**config.mk**
```make
export PLATFORM = asap7
export DESIGN_NAME = sparse_buffer_alloc_flat
export DESIGN_NICKNAME = d
export VERILOG_FILES = /design/src/rtl/sparse_buffer_alloc_if.sv /design/src/rtl/sparse_buffer_alloc.sv /design/src/flat_wrapper.sv
export SDC_FILE = /design/constraint.sdc
export NUM_CORES = 1
export LEC_CHECK = 0
export BUFFER_PORTS_ARGS = -buffer_cell BUFx2_ASAP7_75t_R
export CELL_PAD_IN_SITES_DETAIL_PLACEMENT = 2
export CELL_PAD_IN_SITES_GLOBAL_PLACEMENT = 2
export CORE_MARGIN = 2
export CORE_UTILIZATION = 25
export CORNER = WC
export CTS_BUF_LIST = BUFx16f_ASAP7_75t_R
export DETAILED_ROUTE_END_ITERATION = 7
export GPL_TIMING_DRIVEN = 0
export PLACE_DENSITY_LB_ADDON = 0.12
export SLEW_MARGIN = 30
export SYNTH_ARGS = -nofsm -noshare
export SYNTH_HDL_FRONTEND = slang
export SYNTH_SLANG_ARGS = --single-unit
export TNS_END_PERCENT = 1
```
**constraint.sdc**
```tcl
# times in ps, capacitances in fF
create_clock -name clk_i -period 660 [get_ports clk_i]
set_input_delay 33 -clock clk_i [delete_from_list [all_inputs] [get_ports clk_i]]
set_output_delay 33 -clock clk_i [all_outputs]
set_load 10 [all_outputs]
```
**src/rtl/sparse_buffer_alloc_if.sv**
```systemverilog
// Allocation, release and read signals of the sparse buffer allocator.
// The slave modport is the allocator; the master modport is its user.
interface sparse_buffer_alloc_if #(
  parameter int DEPTH  = 8,
  parameter int PTR_W  = 3,
  parameter int DATA_W = 32
);
  logic              alloc_valid_i;
  logic              alloc_ready_o;
  logic [DATA_W-1:0] alloc_data_i;
  logic [PTR_W-1:0]  alloc_idx_o;
  logic              dealloc_valid_i;
  logic [PTR_W-1:0]  dealloc_idx_i;
  logic              dealloc_err_o;
  logic [PTR_W-1:0]  rd_idx_i;
  logic [DATA_W-1:0] rd_data_o;
  logic [DEPTH-1:0]  entry_valid_o;
  logic [PTR_W-1:0]  top_ptr_o;
  logic [PTR_W:0]    count_o;
  logic              full_o;
  logic              empty_o;

  modport slave (
    input  alloc_valid_i, alloc_data_i, dealloc_valid_i, dealloc_idx_i, rd_idx_i,
    output alloc_ready_o, alloc_idx_o, dealloc_err_o, rd_data_o,
           entry_valid_o, top_ptr_o, count_o, full_o, empty_o
  );

  modport master (
    output alloc_valid_i, alloc_data_i, dealloc_valid_i, dealloc_idx_i, rd_idx_i,
    input  alloc_ready_o, alloc_idx_o, dealloc_err_o, rd_data_o,
           entry_valid_o, top_ptr_o, count_o, full_o, empty_o
  );
endinterface

```
**src/rtl/sparse_buffer_alloc.sv**
```systemverilog
// Sparse buffer allocation side: in-order allocation at a circular top pointer,
// out-of-order release by index, per-entry payload storage and valid vector export.
module sparse_buffer_alloc #(
  parameter int DEPTH  = 8,
  parameter int PTR_W  = 3,
  parameter int DATA_W = 32
) (
  input  logic                clk_i,
  input  logic                rst_ni,
  sparse_buffer_alloc_if.slave bus
);

  localparam logic [PTR_W:0]   CNT_ONE = 1;
  localparam logic [PTR_W-1:0] PTR_ONE = 1;

  logic [DEPTH-1:0]  r_valid;
  logic [PTR_W-1:0]  r_top;
  logic [PTR_W:0]    r_count;
  logic              r_err;
  logic [DATA_W-1:0] r_data [DEPTH];

  logic              w_ready;
  logic              w_fire;
  logic              w_rel_ok;
  logic              w_rel_bad;
  logic [DEPTH-1:0]  w_valid_next;
  logic [PTR_W:0]    w_count_next;

  // Ready depends only on registered state, so a same-cycle release never unblocks allocation.
  assign w_ready   = ~r_valid[r_top];
  assign w_fire    = bus.alloc_valid_i & w_ready;
  assign w_rel_ok  = bus.dealloc_valid_i & r_valid[bus.dealloc_idx_i];
  assign w_rel_bad = bus.dealloc_valid_i & ~r_valid[bus.dealloc_idx_i];

  // Fire needs the entry free and a good release needs it valid, so both can never hit one bit.
  for (genvar gi = 0; gi < DEPTH; gi++) begin : g_valid_next
    always_comb begin
      w_valid_next[gi] = r_valid[gi];
      if (w_fire && (r_top == PTR_W'(gi))) begin
        w_valid_next[gi] = 1'b1;
      end
      if (w_rel_ok && (bus.dealloc_idx_i == PTR_W'(gi))) begin
        w_valid_next[gi] = 1'b0;
      end
    end
  end

  always_comb begin
    w_count_next = r_count;
    case ({w_fire, w_rel_ok})
      2'b10:   w_count_next = r_count + CNT_ONE;
      2'b01:   w_count_next = r_count - CNT_ONE;
      default: w_count_next = r_count;
    endcase
  end

  always_ff @(posedge clk_i or negedge rst_ni) begin
    if (!rst_ni) begin
      r_valid <= '0;
      r_top   <= '0;
      r_count <= '0;
      r_err   <= 1'b0;
    end else begin
      r_valid <= w_valid_next;
      r_count <= w_count_next;
      r_err   <= w_rel_bad;
      if (w_fire) begin
        r_top <= r_top + PTR_ONE;
      end
    end
  end

  // Payload storage is deliberately left out of reset; readers only trust valid entries.
  always_ff @(posedge clk_i) begin
    if (w_fire) begin
      r_data[r_top] <= bus.alloc_data_i;
    end
  end

  assign bus.alloc_ready_o = w_ready;
  assign bus.alloc_idx_o   = r_top;
  assign bus.dealloc_err_o = r_err;
  assign bus.rd_data_o     = r_data[bus.rd_idx_i];
  assign bus.entry_valid_o = r_valid;
  assign bus.top_ptr_o     = r_top;
  assign bus.count_o       = r_count;
  assign bus.full_o        = ~w_ready;
  assign bus.empty_o       = (r_count == '0);

endmodule

```
**src/flat_wrapper.sv**
```systemverilog
// flat-port wrapper written by rule: the top's interface ports become plain ports
module sparse_buffer_alloc_flat 
#(
  parameter int DEPTH  = 8,
  parameter int PTR_W  = 3,
  parameter int DATA_W = 32
)
  (clk_i, rst_ni, bus_alloc_valid_i, bus_alloc_data_i, bus_dealloc_valid_i, bus_dealloc_idx_i, bus_rd_idx_i, bus_alloc_ready_o, bus_alloc_idx_o, bus_dealloc_err_o, bus_rd_data_o, bus_entry_valid_o, bus_top_ptr_o, bus_count_o, bus_full_o, bus_empty_o);
  sparse_buffer_alloc_if #(.DEPTH(DEPTH), .PTR_W(PTR_W), .DATA_W(DATA_W)) bus_i ();
  input  logic clk_i;
  input  logic rst_ni;
  input wire logic [$bits(bus_i.alloc_valid_i)-1:0] bus_alloc_valid_i;
  input wire logic [$bits(bus_i.alloc_data_i)-1:0] bus_alloc_data_i;
  input wire logic [$bits(bus_i.dealloc_valid_i)-1:0] bus_dealloc_valid_i;
  input wire logic [$bits(bus_i.dealloc_idx_i)-1:0] bus_dealloc_idx_i;
  input wire logic [$bits(bus_i.rd_idx_i)-1:0] bus_rd_idx_i;
  output wire logic [$bits(bus_i.alloc_ready_o)-1:0] bus_alloc_ready_o;
  output wire logic [$bits(bus_i.alloc_idx_o)-1:0] bus_alloc_idx_o;
  output wire logic [$bits(bus_i.dealloc_err_o)-1:0] bus_dealloc_err_o;
  output wire logic [$bits(bus_i.rd_data_o)-1:0] bus_rd_data_o;
  output wire logic [$bits(bus_i.entry_valid_o)-1:0] bus_entry_valid_o;
  output wire logic [$bits(bus_i.top_ptr_o)-1:0] bus_top_ptr_o;
  output wire logic [$bits(bus_i.count_o)-1:0] bus_count_o;
  output wire logic [$bits(bus_i.full_o)-1:0] bus_full_o;
  output wire logic [$bits(bus_i.empty_o)-1:0] bus_empty_o;
  assign bus_i.alloc_valid_i = bus_alloc_valid_i;
  assign bus_i.alloc_data_i = bus_alloc_data_i;
  assign bus_i.dealloc_valid_i = bus_dealloc_valid_i;
  assign bus_i.dealloc_idx_i = bus_dealloc_idx_i;
  assign bus_i.rd_idx_i = bus_rd_idx_i;
  assign bus_alloc_ready_o = bus_i.alloc_ready_o;
  assign bus_alloc_idx_o = bus_i.alloc_idx_o;
  assign bus_dealloc_err_o = bus_i.dealloc_err_o;
  assign bus_rd_data_o = bus_i.rd_data_o;
  assign bus_entry_valid_o = bus_i.entry_valid_o;
  assign bus_top_ptr_o = bus_i.top_ptr_o;
  assign bus_count_o = bus_i.count_o;
  assign bus_full_o = bus_i.full_o;
  assign bus_empty_o = bus_i.empty_o;
  sparse_buffer_alloc #(.DEPTH(DEPTH), .PTR_W(PTR_W), .DATA_W(DATA_W)) u_core (.clk_i(clk_i), .rst_ni(rst_ni), .bus(bus_i));
endmodule
```
Word level (Yosys, flattened, before mapping)
Memories as Yosys holds them, arrays and structs flattened.
Cells that the tools add are included.
Cells by class
  add/sub/neg operators: 3
  order comparisons: 2
  bitwise gates (word level): 5
  multiplexer cells: 23
  reduce and logical (&&, ||, !) cells: 28
  eq/ne operators: 16
Operator list (count)
  $eq 3x3->1 const B: 8
  $mux 1: 20
  $reduce_bool 2->1: 9
  $logic_and 1x1->1: 16
  $eq 3x2->1 const B: 4
  $lt 3x4->1 const B: 2
  $pmux 4 s2: 1
  $bmux 1 s3: 2
  $eq 3x1->1 const B: 2
  $logic_not 3->1: 2
  $add 4x1->4 const B: 1
  $logic_not 4->1: 1
  $sub 4x1->4 const B: 1
  $add 3x1->3 const B: 1
  $and 1x1->1: 3
  $eq 2x1->1 const B: 1
  $eq 2x2->1 const B: 1
  $not 1->1: 2
Storage, ports and cells
  bits in writable memories: 256
  register bits after elaboration: 16
  output and inout bits: 54
  input bits: 42
  memories kept: 1
Memory list
  u_core.r_data: depth 8, width 32, rd ports 1, clocked after Yosys merged registers in 0, write ports 1, RTL line sparse_buffer_alloc.sv:20  | logic [DATA_W-1:0] r_data [DEPTH];

Logic depth before layout (Yosys ltp)
Gate-level depths: netlist of run 1.
  depth in word-level cells: 7
  depth in mapped cells: 11
  mapped depth without buffers: 9

Least setup slack after synthesis of run 1
Ideal clock, no wire load.
  kind: register to register
  start point: register u_core.r_top[0] (netlist: u_core.bus.alloc_idx_o[0])
  end point: register u_core.r_valid[2] (netlist: u_core.bus.entry_valid_o[2])
  arrival time: 500.1 ps
  required time: 624.5 ps
  path slack: 124.3 ps
  stages on the path, launching flop included: 10
  buffers on the path: 3
  period minus slack after synthesis: 535.7 ps
  path through: DFFASRHQNx1 -> INVx2 -> AND2x2 -> AO221x2 -> OA21x2 -> BUFx6f -> AND4x2 -> BUFx12f -> BUFx3 -> OA21x2
Between the ends
  cells in the longest elaborated chain, start to end: 6
RTL lines
  from (decl): RTL line sparse_buffer_alloc.sv:17  | logic [PTR_W-1:0] r_top;
  from (signal assigned): RTL line sparse_buffer_alloc.sv:68  | r_top <= r_top + PTR_ONE;
  $bmux 1 s3: RTL line sparse_buffer_alloc.sv:30  | assign w_ready = ~r_valid[r_top];
  $mux 1 (not written as such): RTL line sparse_buffer_alloc.sv:30
  $not 1->1: RTL line sparse_buffer_alloc.sv:30
  $and 1x1->1: RTL line sparse_buffer_alloc.sv:31  | assign w_fire = bus.alloc_valid_i & w_ready;
  $logic_and 1x1->1 (*): RTL line sparse_buffer_alloc.sv:39  | if (w_fire && (r_top == PTR_W'(gi))) begin
  $reduce_bool 2->1 (no source line) (*)
  to (signal assigned): RTL line sparse_buffer_alloc.sv:64  | r_valid <= w_valid_next;
  to (decl): RTL line sparse_buffer_alloc.sv:16  | logic [DEPTH-1:0] r_valid;
Mark *: on every way between the ends. The rest lies on a longest branch, timed or not. The select of a mux whose other input is x is not followed.
A chain may end at the register's enable or synchronous reset.

Final worst setup path of run 1
  start point: register u_core.r_top[1] (netlist: u_core.bus.alloc_idx_o[1])
  end point: memory u_core.r_data[3][17]
Between the ends
  cells in the longest elaborated chain, start to end: 6
RTL lines
  $bmux 1 s3: RTL line sparse_buffer_alloc.sv:30
  $mux 1 (not written as such): RTL line sparse_buffer_alloc.sv:30
  $not 1->1: RTL line sparse_buffer_alloc.sv:30
  $and 1x1->1: RTL line sparse_buffer_alloc.sv:31
  $mux 1: RTL line sparse_buffer_alloc.sv:75  | if (w_fire) begin
  $mux 1 (not written as such): RTL line sparse_buffer_alloc.sv:76  | r_data[r_top] <= bus.alloc_data_i;
  to (decl): RTL line sparse_buffer_alloc.sv:20
Parallel ways exist; a longest one is shown, timed or not. The select of a mux whose other input is x is not followed.

==> flow_summary.yaml, run 1 <==
floorplanning:
  start_util_pct: 25.3
  ioPinCount: 96
  dieArea_um2: 979
  num_rows: 100
  die_h_um: 31.3
  fp.dieW_um: 31.3
  coreArea_um2: 735
finish:
  final_common_cell: "DFFHQNx1"
  stdcell_area_um2: 211
  fin_nets: 1697
  areaGrowthSynthToFinish_pct: 13.2
  fill_cells: 4000
  most-common-layout-cells: "256 x DFFHQNx1, 247 x AO21x1, 217 x BUFx2"
  fin_cells: 1917
  drive_above_1_share_pct: 36.5
  antennaDiodeCount: 0
synth:
  synth_warnings: 1
  synth-async-reset-ratio_pct: 5.88
  ys_ff_latch: 272
  syn_area_um2: 186
  synth_area_per_cell_um2: 0.125
  synth_seq_area_share_pct: 43.3
  ys.flop_type: "DFFHQNx1"
  synthCells: 1486
  synth_cell_types: 38
worst_hold_path:
  hp-start: "bus_alloc_data_i[6]"
  min_path_type: "primary input to register"
worst_setup_path:
  worst_setup_path_start_kind: "register"
  crit_fanout: 10
  crit-reg2reg-launch: "u_core.bus.alloc_idx_o[1]$_DFFE_PN0P_"
  worst_setup_path_end_kind: "register"
  crit_type: "register to register"
  crit_start: "u_core.bus.alloc_idx_o[1]$_DFFE_PN0P_"
  crit_arrival_ps: 655
  crit_required_ps: 738
global_routing:
  grt_pass1_vias: 12910
  grt_max_degree: 21
  grt-ovfl-total: 0
  grt_pass1_wl_mm: 8.19
  grt_usage_pct: 6.85
clocking:
  cts_tree: "done"
  post-cts-setup-buffer-count: 0
  cts_buffers: 19
  htree_levels: 1
  postCtsHoldBufs: 42
  root_buffer: "BUFx16f"
  clk_latency_ps: 102
  clockBufferDepth: 3
  cts.sinks: 272
  ctsResizeCount: 0
  path_clk_slew_ps: 21
place:
  hpwl_mm: 3.94
  place_inst: 1842
  port_buffers: 90
  gp_congestion: 0.542
  placed_area_um2: 201
timing:
  tightest_slew_ps: 121
  fmax_mhz: 1730
  fin_crit_sh_pct: 87.4
  fin_crit_ps: 577
  rsz0062_at_grt: "no"
  hold_viol_final: 0
  tns_ps: 0
  slew_headroom_pct: 62.2
  setup_viol: 0
  finalClockSkew_ps: 9.29
  maxSlewViolCount: 0
routing:
  dr.pass1.iters: 4
  wl_per_cell_um: 2.96
  wirelength_mm: 5.68
  ant_nets: 0
  drt_iter0_drc: 198
  m2_length_mm: 2.65
  drc: 0
  vias: 13250
  viasPerCell: 6.91
  wl_m4_um: 223
  route.m3.wl_mm: 2.68
pwr:
  p_sw_uw: 677
  power.internal_mw: 1.31
  clockPowerShare_pct: 15.6
  vdd_drop_max_mv: 2.48
  power_frac_seq_pct: 43.3
  p_sw_share_pct: 34.0
  power_density_nw_per_um2: 9450
  p_leak_nw: 2460
  combinationalPowerShare_pct: 41.2
status:
  status: "finished clean"
job:
  drv_cap: 0
-- final timing paths --
kind	to	slack (ps)	cells past startpoint
setup / recovery	u_core.r_data[3][17]$_DFFE_PP_	83	8
hold / removal	u_core.r_data[2][6]$_DFFE_PP_	8	3
setup reg to reg	u_core.r_data[3][17]$_DFFE_PP_	83	8
hold reg to reg	u_core.r_data[3][22]$_DFFE_PP_	97	2
max in group asynchronous	u_core.bus.alloc_idx_o[1]$_DFFE_PN0P_	611	4
min in group asynchronous	u_core.bus.count_o[0]$_DFFE_PN0P_	11	4
-- registers in the layout, summed over array words and instances (netlist names) --
register,flops
u_core.bus.alloc_idx_o,3
u_core.bus.count_o,4
u_core.r_data,256
u_core.bus.entry_valid_o,8
u_core.bus.dealloc_err_o,1
-- layer usage --
layer / vias to the layer above / part of all wire, % / GRT usage, %
M7: - / 0 / 0
M6: 0 / 0 / 0
M5: 0 / 2.3 / 0.982
M4: 73 / 3.9 / 1.37
M3: 347 / 47 / 14.0
M2: 7661 / 47 / 16.7
M1: 5169 / - / -
-- power groups by stage --
stage               Clock [mW]  Sequential, mW  Combinational (mW)
floorplan                    0           0.863               0.706
global placement             0           0.876               0.817
detailed placement           0           0.877               0.822
CTS                      0.318           0.865               0.831
global route             0.330           0.875               0.867
finish                   0.311           0.862               0.820
-- cell families after synthesis --
| logic type | synth area share, % |
|---|---|
| AOI/OAI and AO/OA | 25.0 |
| xor gates and xnor gates | 0.438 |
| adders and majority gates | 0.110 |
| buffers and inverters | 9.06 |
| DFF | 43.3 |
| other | 0.0235 |
| and+or+nand+nor | 22.1 |
-- cells in the mapped netlist, drive strengths merged, types with 2 or more instances --
cell type,instances,area [µm²]
NOR2,165,14.4
XNOR2,5,0.816
INV,158,7.01
AND3,10,0.889
OA211,96,11.2
AO32,4,0.467
DFFASRHQN,16,6.07
AO21,294,26.4
OR5,3,0.350
OAI21,2,0.233
AND4,5,0.525
DFFHQN,256,74.6
AOI211,2,0.350
NAND2,132,11.5
OA21,70,7.14
AND2,112,9.86
NAND3,2,0.321
OR3,32,2.80
BUF,111,9.87
OR4,4,0.408
AOI21,2,0.233
-- final cells by class --
class	instances	area, µm²	area share [%]
inverter	158	7.01	3.33
clock buffer	19	6.09	2.89
tie	16	0.700	0.332
buffer	111	9.87	4.68
timing repair buffer	132	9.62	4.56
sequential	272	80.7	38.3
clock inverter	14	0.948	0.449
multi-input combinational	944	88.6	42.0
tap	251	7.32	3.47
-- per-stage QoR --
stage	utilization [%]	worst slack [ps]	hold slack, ps	total power [mW]
floorplan	-	124	4.75	1.57
global placement	27.3	77.7	58.2	1.69
detailed placement	27.3	78.1	57.7	1.70
CTS	28.7	75.8	0.119	2.01
global route	28.7	59.2	3.86	2.07
finish	28.7	83.2	8.03	1.99
-- worst max-delay path, stage by stage, from the launching register on --
cell         delay [ps]
DFFASRHQNx1         112
BUFx12f              44
AND2x4               29
AO21x1               34
AO221x2              61
OAI21x1              51
OR4x1                84
BUFx2                87
AO21x1               44
No activity file was read; power rests on OpenSTA's default activity.
==> run 2: changes to the inputs <==
==> constraint.sdc (replaced) <==
# times in ps, capacitances in fF
create_clock -name clk_i -period 595 [get_ports clk_i]
set_input_delay 29.75 -clock clk_i [delete_from_list [all_inputs] [get_ports clk_i]]
set_output_delay 29.75 -clock clk_i [all_outputs]
set_load 10 [all_outputs]
==> flow_summary.yaml, run 2 (synthesis results as in run 1) <==
worst_setup_path:
  crit_required_ps: 674
  crit_type: "register to register"
  worst_setup_path_end_kind: "register"
  r2r_end: "u_core.r_data[0][15]$_DFFE_PP_"
  crit_fanout: 10
  crit-reg2reg-launch: "u_core.bus.alloc_idx_o[1]$_DFFE_PN0P_"
  reg2reg_depth: 9
  crit_arrival_ps: 648
  crit_start: "u_core.bus.alloc_idx_o[1]$_DFFE_PN0P_"
  rrSetupSlack_ps: 26
  worst_setup_path_start_kind: "register"
timing:
  fmax_mhz: 1760
  finalClockSkew_ps: 9.25
  setup_viol: 0
  hold_viol_final: 0
  fin_crit_ps: 569
  fin_crit_sh_pct: 95.7
  maxSlewViolCount: 0
  tightest_slew_ps: 120
  tns_ps: 0
  rsz0062_at_grt: "no"
  slew_headroom_pct: 62.6
clocking:
  cts_buffers: 19
  cts.sinks: 272
  post-cts-setup-buffer-count: 0
  htree_levels: 1
  cts_tree: "done"
  clk_latency_ps: 102
  root_buffer: "BUFx16f"
  path_clk_slew_ps: 23
  clockBufferDepth: 3
finish:
  fill_cells: 4022
  fin_cells: 1934
  drive_above_1_share_pct: 37.2
  regMostFlops: "u_core.r_data"
  final_common_cell: "DFFHQNx1"
  fin_nets: 1714
  most-common-layout-cells: "256 x DFFHQNx1, 247 x AO21x1, 234 x BUFx2"
  areaGrowthSynthToFinish_pct: 13.9
  antennaDiodeCount: 0
  register_area_um2: 80.7
  largest_reg_flops: 256
  multi_input_area_um2: 88.6
global_routing:
  grt-ovfl-total: 0
  grt_pass1_vias: 12999
  grt_max_degree: 21
  grt_pass1_wl_mm: 8.26
  grt_usage_pct: 6.91
pwr:
  p_leak_nw: 2480
  power.total_mw: 2.21
  power_density_nw_per_um2: 10400
  vdd_drop_max_mv: 2.74
floorplanning:
  fp.dieW_um: 31.3
  dieArea_um2: 979
  num_rows: 100
  start_util_pct: 25.3
  ioPinCount: 96
  coreArea_um2: 735
  die_h_um: 31.3
worst_hold_path:
  hp-start: "bus_alloc_data_i[21]"
  min_path_type: "primary input to register"
  min_path_cells: 3
  min_to: "u_core.r_data[7][21]$_DFFE_PP_"
job:
  drv_cap: 0
routing:
  viasPerCell: 6.89
  wirelength_mm: 5.73
  ant_nets: 0
  drc: 0
  wl_per_cell_um: 2.96
  vias: 13333
  dr.pass1.iters: 4
  drt_iter0_drc: 205
place:
  place_inst: 1842
  port_buffers: 90
  hpwl_mm: 3.94
  gp_congestion: 0.542
status:
  status: "finished clean"
## run 2: layout make-up
cell class / instances / area share (%)
Clock buffer: 19 / 2.87
Clock inverter: 14 / 0.447
Tie cell: 16 / 0.330
Timing Repair Buffer: 149 / 5.12
Sequential cell: 272 / 38.0
Tap cell: 251 / 3.45
Buffer: 111 / 4.65
Inverter: 158 / 3.31
Multi-Input combinational cell: 944 / 41.8
## run 2: repair_timing
item                                   4_1_cts  5_1_grt
setup endpoints to repair                    0       10
gates resized for setup                      0        1
hold buffers                                59        0
endpoints found under the hold margin      217        0
## run 2: power by group
group	switching, mW	internal [mW]	leakage [nW]
combinational	0.453	0.457	1510
sequential	0.133	0.823	823
clock	0.167	0.178	147
total	0.752	1.46	2480
## run 2: worst max-delay path by stage
stage	to	slack [ps]	cells after the start
6_report	u_core.r_data[0][15]$_DFFE_PP_	26	9
5_1_grt	u_core.r_data[0][15]$_DFFE_PP_	6	9
4_1_cts	u_core.r_data[3][12]$_DFFE_PP_	11	8
3_5_place_dp	u_core.r_data[3][14]$_DFFE_PP_	13	8
3_3_place_gp	u_core.r_data[3][14]$_DFFE_PP_	13	8
2_1_floorplan	u_core.bus.entry_valid_o[2]$_DFFE_PN0P_	59	9
## run 2: stage by stage
step                hold WS, ps  util [%]  setup WS [ps]  cell area, µm²
floorplan                  1.50         -           59.3             187
global placement           54.9      27.3           12.7             201
detailed placement         54.4      27.3           13.1             201
CTS                       0.153      28.9           10.8             212
global route               2.75      28.9           6.34             212
finish                     5.45      28.9           25.7             212
## run 2: routing by layer
layer / global-route usage (%) / wire length [µm] / up-vias / part of all wire, %
M7: 0 / 0 / - / 0
M4: 1.37 / 229 / 73 / 4.0
M5: 0.958 / 126 / 0 / 2.2
M2: 16.8 / 2650 / 7716 / 46
M1: - / - / 5203 / -
M6: 0 / 0 / 0 / 0
M3: 14.3 / 2720 / 341 / 48
## run 2: worst max-delay path: stages (launching register included)
cell	delay (ps)
DFFASRHQNx1	112
BUFx12f	44
AND2x4	29
AO21x1	34
AO221x2	61
OAI21x1	51
OR4x1	52
BUFx6f	40
BUFx2	64
OA21x2	48
==> run 3: changes to the inputs <==
--- a/config.mk
+++ b/config.mk
@@ -15,6 +15,7 @@
 export DETAILED_ROUTE_END_ITERATION = 7
 export GPL_TIMING_DRIVEN = 0
 export PLACE_DENSITY_LB_ADDON = 0.12
+export RECOVER_POWER = 100
 export SLEW_MARGIN = 30
 export SYNTH_ARGS = -nofsm -noshare
 export SYNTH_HDL_FRONTEND = slang
==> flow_summary.yaml, run 3 (synthesis results as in run 1) <==
global_routing:
  grt_pass1_wl_mm: 8.26
  grt-ovfl-total: 0
  grt_pass1_vias: 12999
  grt_max_degree: 21
  grt_usage_pct: 6.91
floorplanning:
  fp.dieW_um: 31.3
  dieArea_um2: 979
  start_util_pct: 25.3
  num_rows: 100
  coreArea_um2: 735
  die_h_um: 31.3
  ioPinCount: 96
finish:
  drive_above_1_share_pct: 37.0
  register_area_um2: 80.7
  utilization_pct: 28.8
  antennaDiodeCount: 0
  multi_input_area_um2: 88.6
  areaGrowthSynthToFinish_pct: 13.7
  largest_reg_flops: 256
  most-common-layout-cells: "256 x DFFHQNx1, 247 x AO21x1, 239 x BUFx2"
  stdcell_area_um2: 212
  final_common_cell: "DFFHQNx1"
  fill_cells: 4020
  regMostFlops: "u_core.r_data"
  fin_nets: 1714
clocking:
  htree_levels: 1
  cts_buffers: 19
  root_buffer: "BUFx16f"
  cts_tree: "done"
  post-cts-setup-buffer-count: 0
  path_clk_slew_ps: 22
  clk_latency_ps: 102
  clockBufferDepth: 3
  cts.sinks: 272
timing:
  tightest_slew_ps: 123
  hold_viol_final: 0
  slew_headroom_pct: 61.6
  tns_ps: 0
  fin_crit_ps: 573
  setup_viol: 0
  maxSlewViolCount: 0
  fmax_mhz: 1750
  rsz0062_at_grt: "no"
  finalClockSkew_ps: 9.16
  worst_slack_ps: 22.2
  fin_crit_sh_pct: 96.3
routing:
  drc: 0
  m2_length_mm: 2.65
  dr.pass1.iters: 4
  wl_m4_um: 227
  wirelength_mm: 5.74
  vias: 13344
  viasPerCell: 6.90
  route.m3.wl_mm: 2.73
  wl_per_cell_um: 2.97
  ant_nets: 0
  drt_iter0_drc: 206
worst_setup_path:
  crit_arrival_ps: 651
  crit_required_ps: 674
  crit_type: "register to register"
  worst_setup_path_start_kind: "register"
  crit_fanout: 10
  worst_setup_path_end_kind: "register"
place:
  dpl_worst_slack_ps: 13.1
  port_buffers: 90
  placed_area_um2: 201
  gp_congestion: 0.542
  hpwl_mm: 3.94
pwr:
  power_density_nw_per_um2: 10400
  vdd_drop_max_mv: 2.74
  p_leak_nw: 2460
status:
  status: "finished clean"
worst_hold_path:
  min_path_type: "primary input to register"
job:
  drv_cap: 0
## run 3: cell types whose count changed in the layout (fill, tap and decap cells not counted)
cell | before | now
AND2x4 | 1 | 0
BUFx3 | 11 | 9
INVx1 | 159 | 160
INVx2 | 6 | 5
AND2x2 | 111 | 112
BUFx2 | 234 | 239
AND4x2 | 1 | 0
AND3x2 | 1 | 0
AND4x1 | 4 | 5
AND3x1 | 9 | 10
BUFx6f | 8 | 5
## run 3: final cells by class
class	instances	area share, %
inverters	158	3.30
flip-flops and latches	272	38.1
multi-input cells	944	41.8
repair buffers	149	5.13
tie cells	16	0.330
well taps	251	3.46
clock inverters	14	0.447
plain buffers	111	4.54
clock buffers	19	2.88
## run 3: stage by stage
| stage | std cells | power (mW) | hold slack [ps] |
|---|---|---|---|
| after global routing | 1934 | 2.30 | 2.75 |
| after detailed placement | 1842 | 1.88 | 54.4 |
| after floorplan | 1501 | 1.74 | 1.50 |
| after CTS | 1934 | 2.24 | 0.153 |
| after global placement | 1842 | 1.88 | 54.9 |
| final | 1934 | 2.21 | 6.03 |
## run 3: worst max-delay path, stage by stage, from the launching register on
cell         delay, ps
DFFASRHQNx1        112
BUFx12f             44
AND2x2              31
AO21x1              34
AO221x2             61
OAI21x1             51
OR4x1               52
BUFx6f              40
BUFx2               64
OA21x2              48
## run 3: worst paths after layout
kind | from | end | slack [ps] | cells after the start
worst max-delay path | u_core.bus.alloc_idx_o[1]$_DFFE_PN0P_ | u_core.r_data[0][15]$_DFFE_PP_ | 22 | 9
worst min-delay path | bus_alloc_data_i[21] | u_core.r_data[7][21]$_DFFE_PP_ | 6 | 3
worst max register to register | u_core.bus.alloc_idx_o[1]$_DFFE_PN0P_ | u_core.r_data[0][15]$_DFFE_PP_ | 22 | 9
worst min register to register | u_core.r_data[3][22]$_DFFE_PP_ | u_core.r_data[3][22]$_DFFE_PP_ | 97 | 2
max in group asynchronous | rst_ni | u_core.bus.alloc_idx_o[1]$_DFFE_PN0P_ | 548 | 4
min in group asynchronous | rst_ni | u_core.bus.count_o[0]$_DFFE_PN0P_ | 9 | 4
## run 3: metal layers
metal  vias up  part of all wire [%]  track usage (%)
M6           0                     0                0
M3         356                    48             14.3
M5           0                   2.2            0.958
M1        5203                     -                -
M7           -                     0                0
M2        7712                    46             16.8
M4          73                   4.0             1.37
## run 3: report_power, final
| group | switching [mW] | leakage, nW | total [mW] | internal (mW) |
|---|---|---|---|---|
| Sequential | 0.132 | 823 | 0.956 | 0.823 |
| Clock | 0.167 | 147 | 0.345 | 0.178 |
| Combinational | 0.453 | 1490 | 0.909 | 0.455 |
## run 3: what timing repair did
| item | 4_1_cts | 5_1_grt |
|---|---|---|
| endpoints found under the setup margin | 0 | 10 |
| hold buffers | 59 | 0 |
| resized for setup | 0 | 1 |
| endpoints found under the hold margin | 217 | 0 |
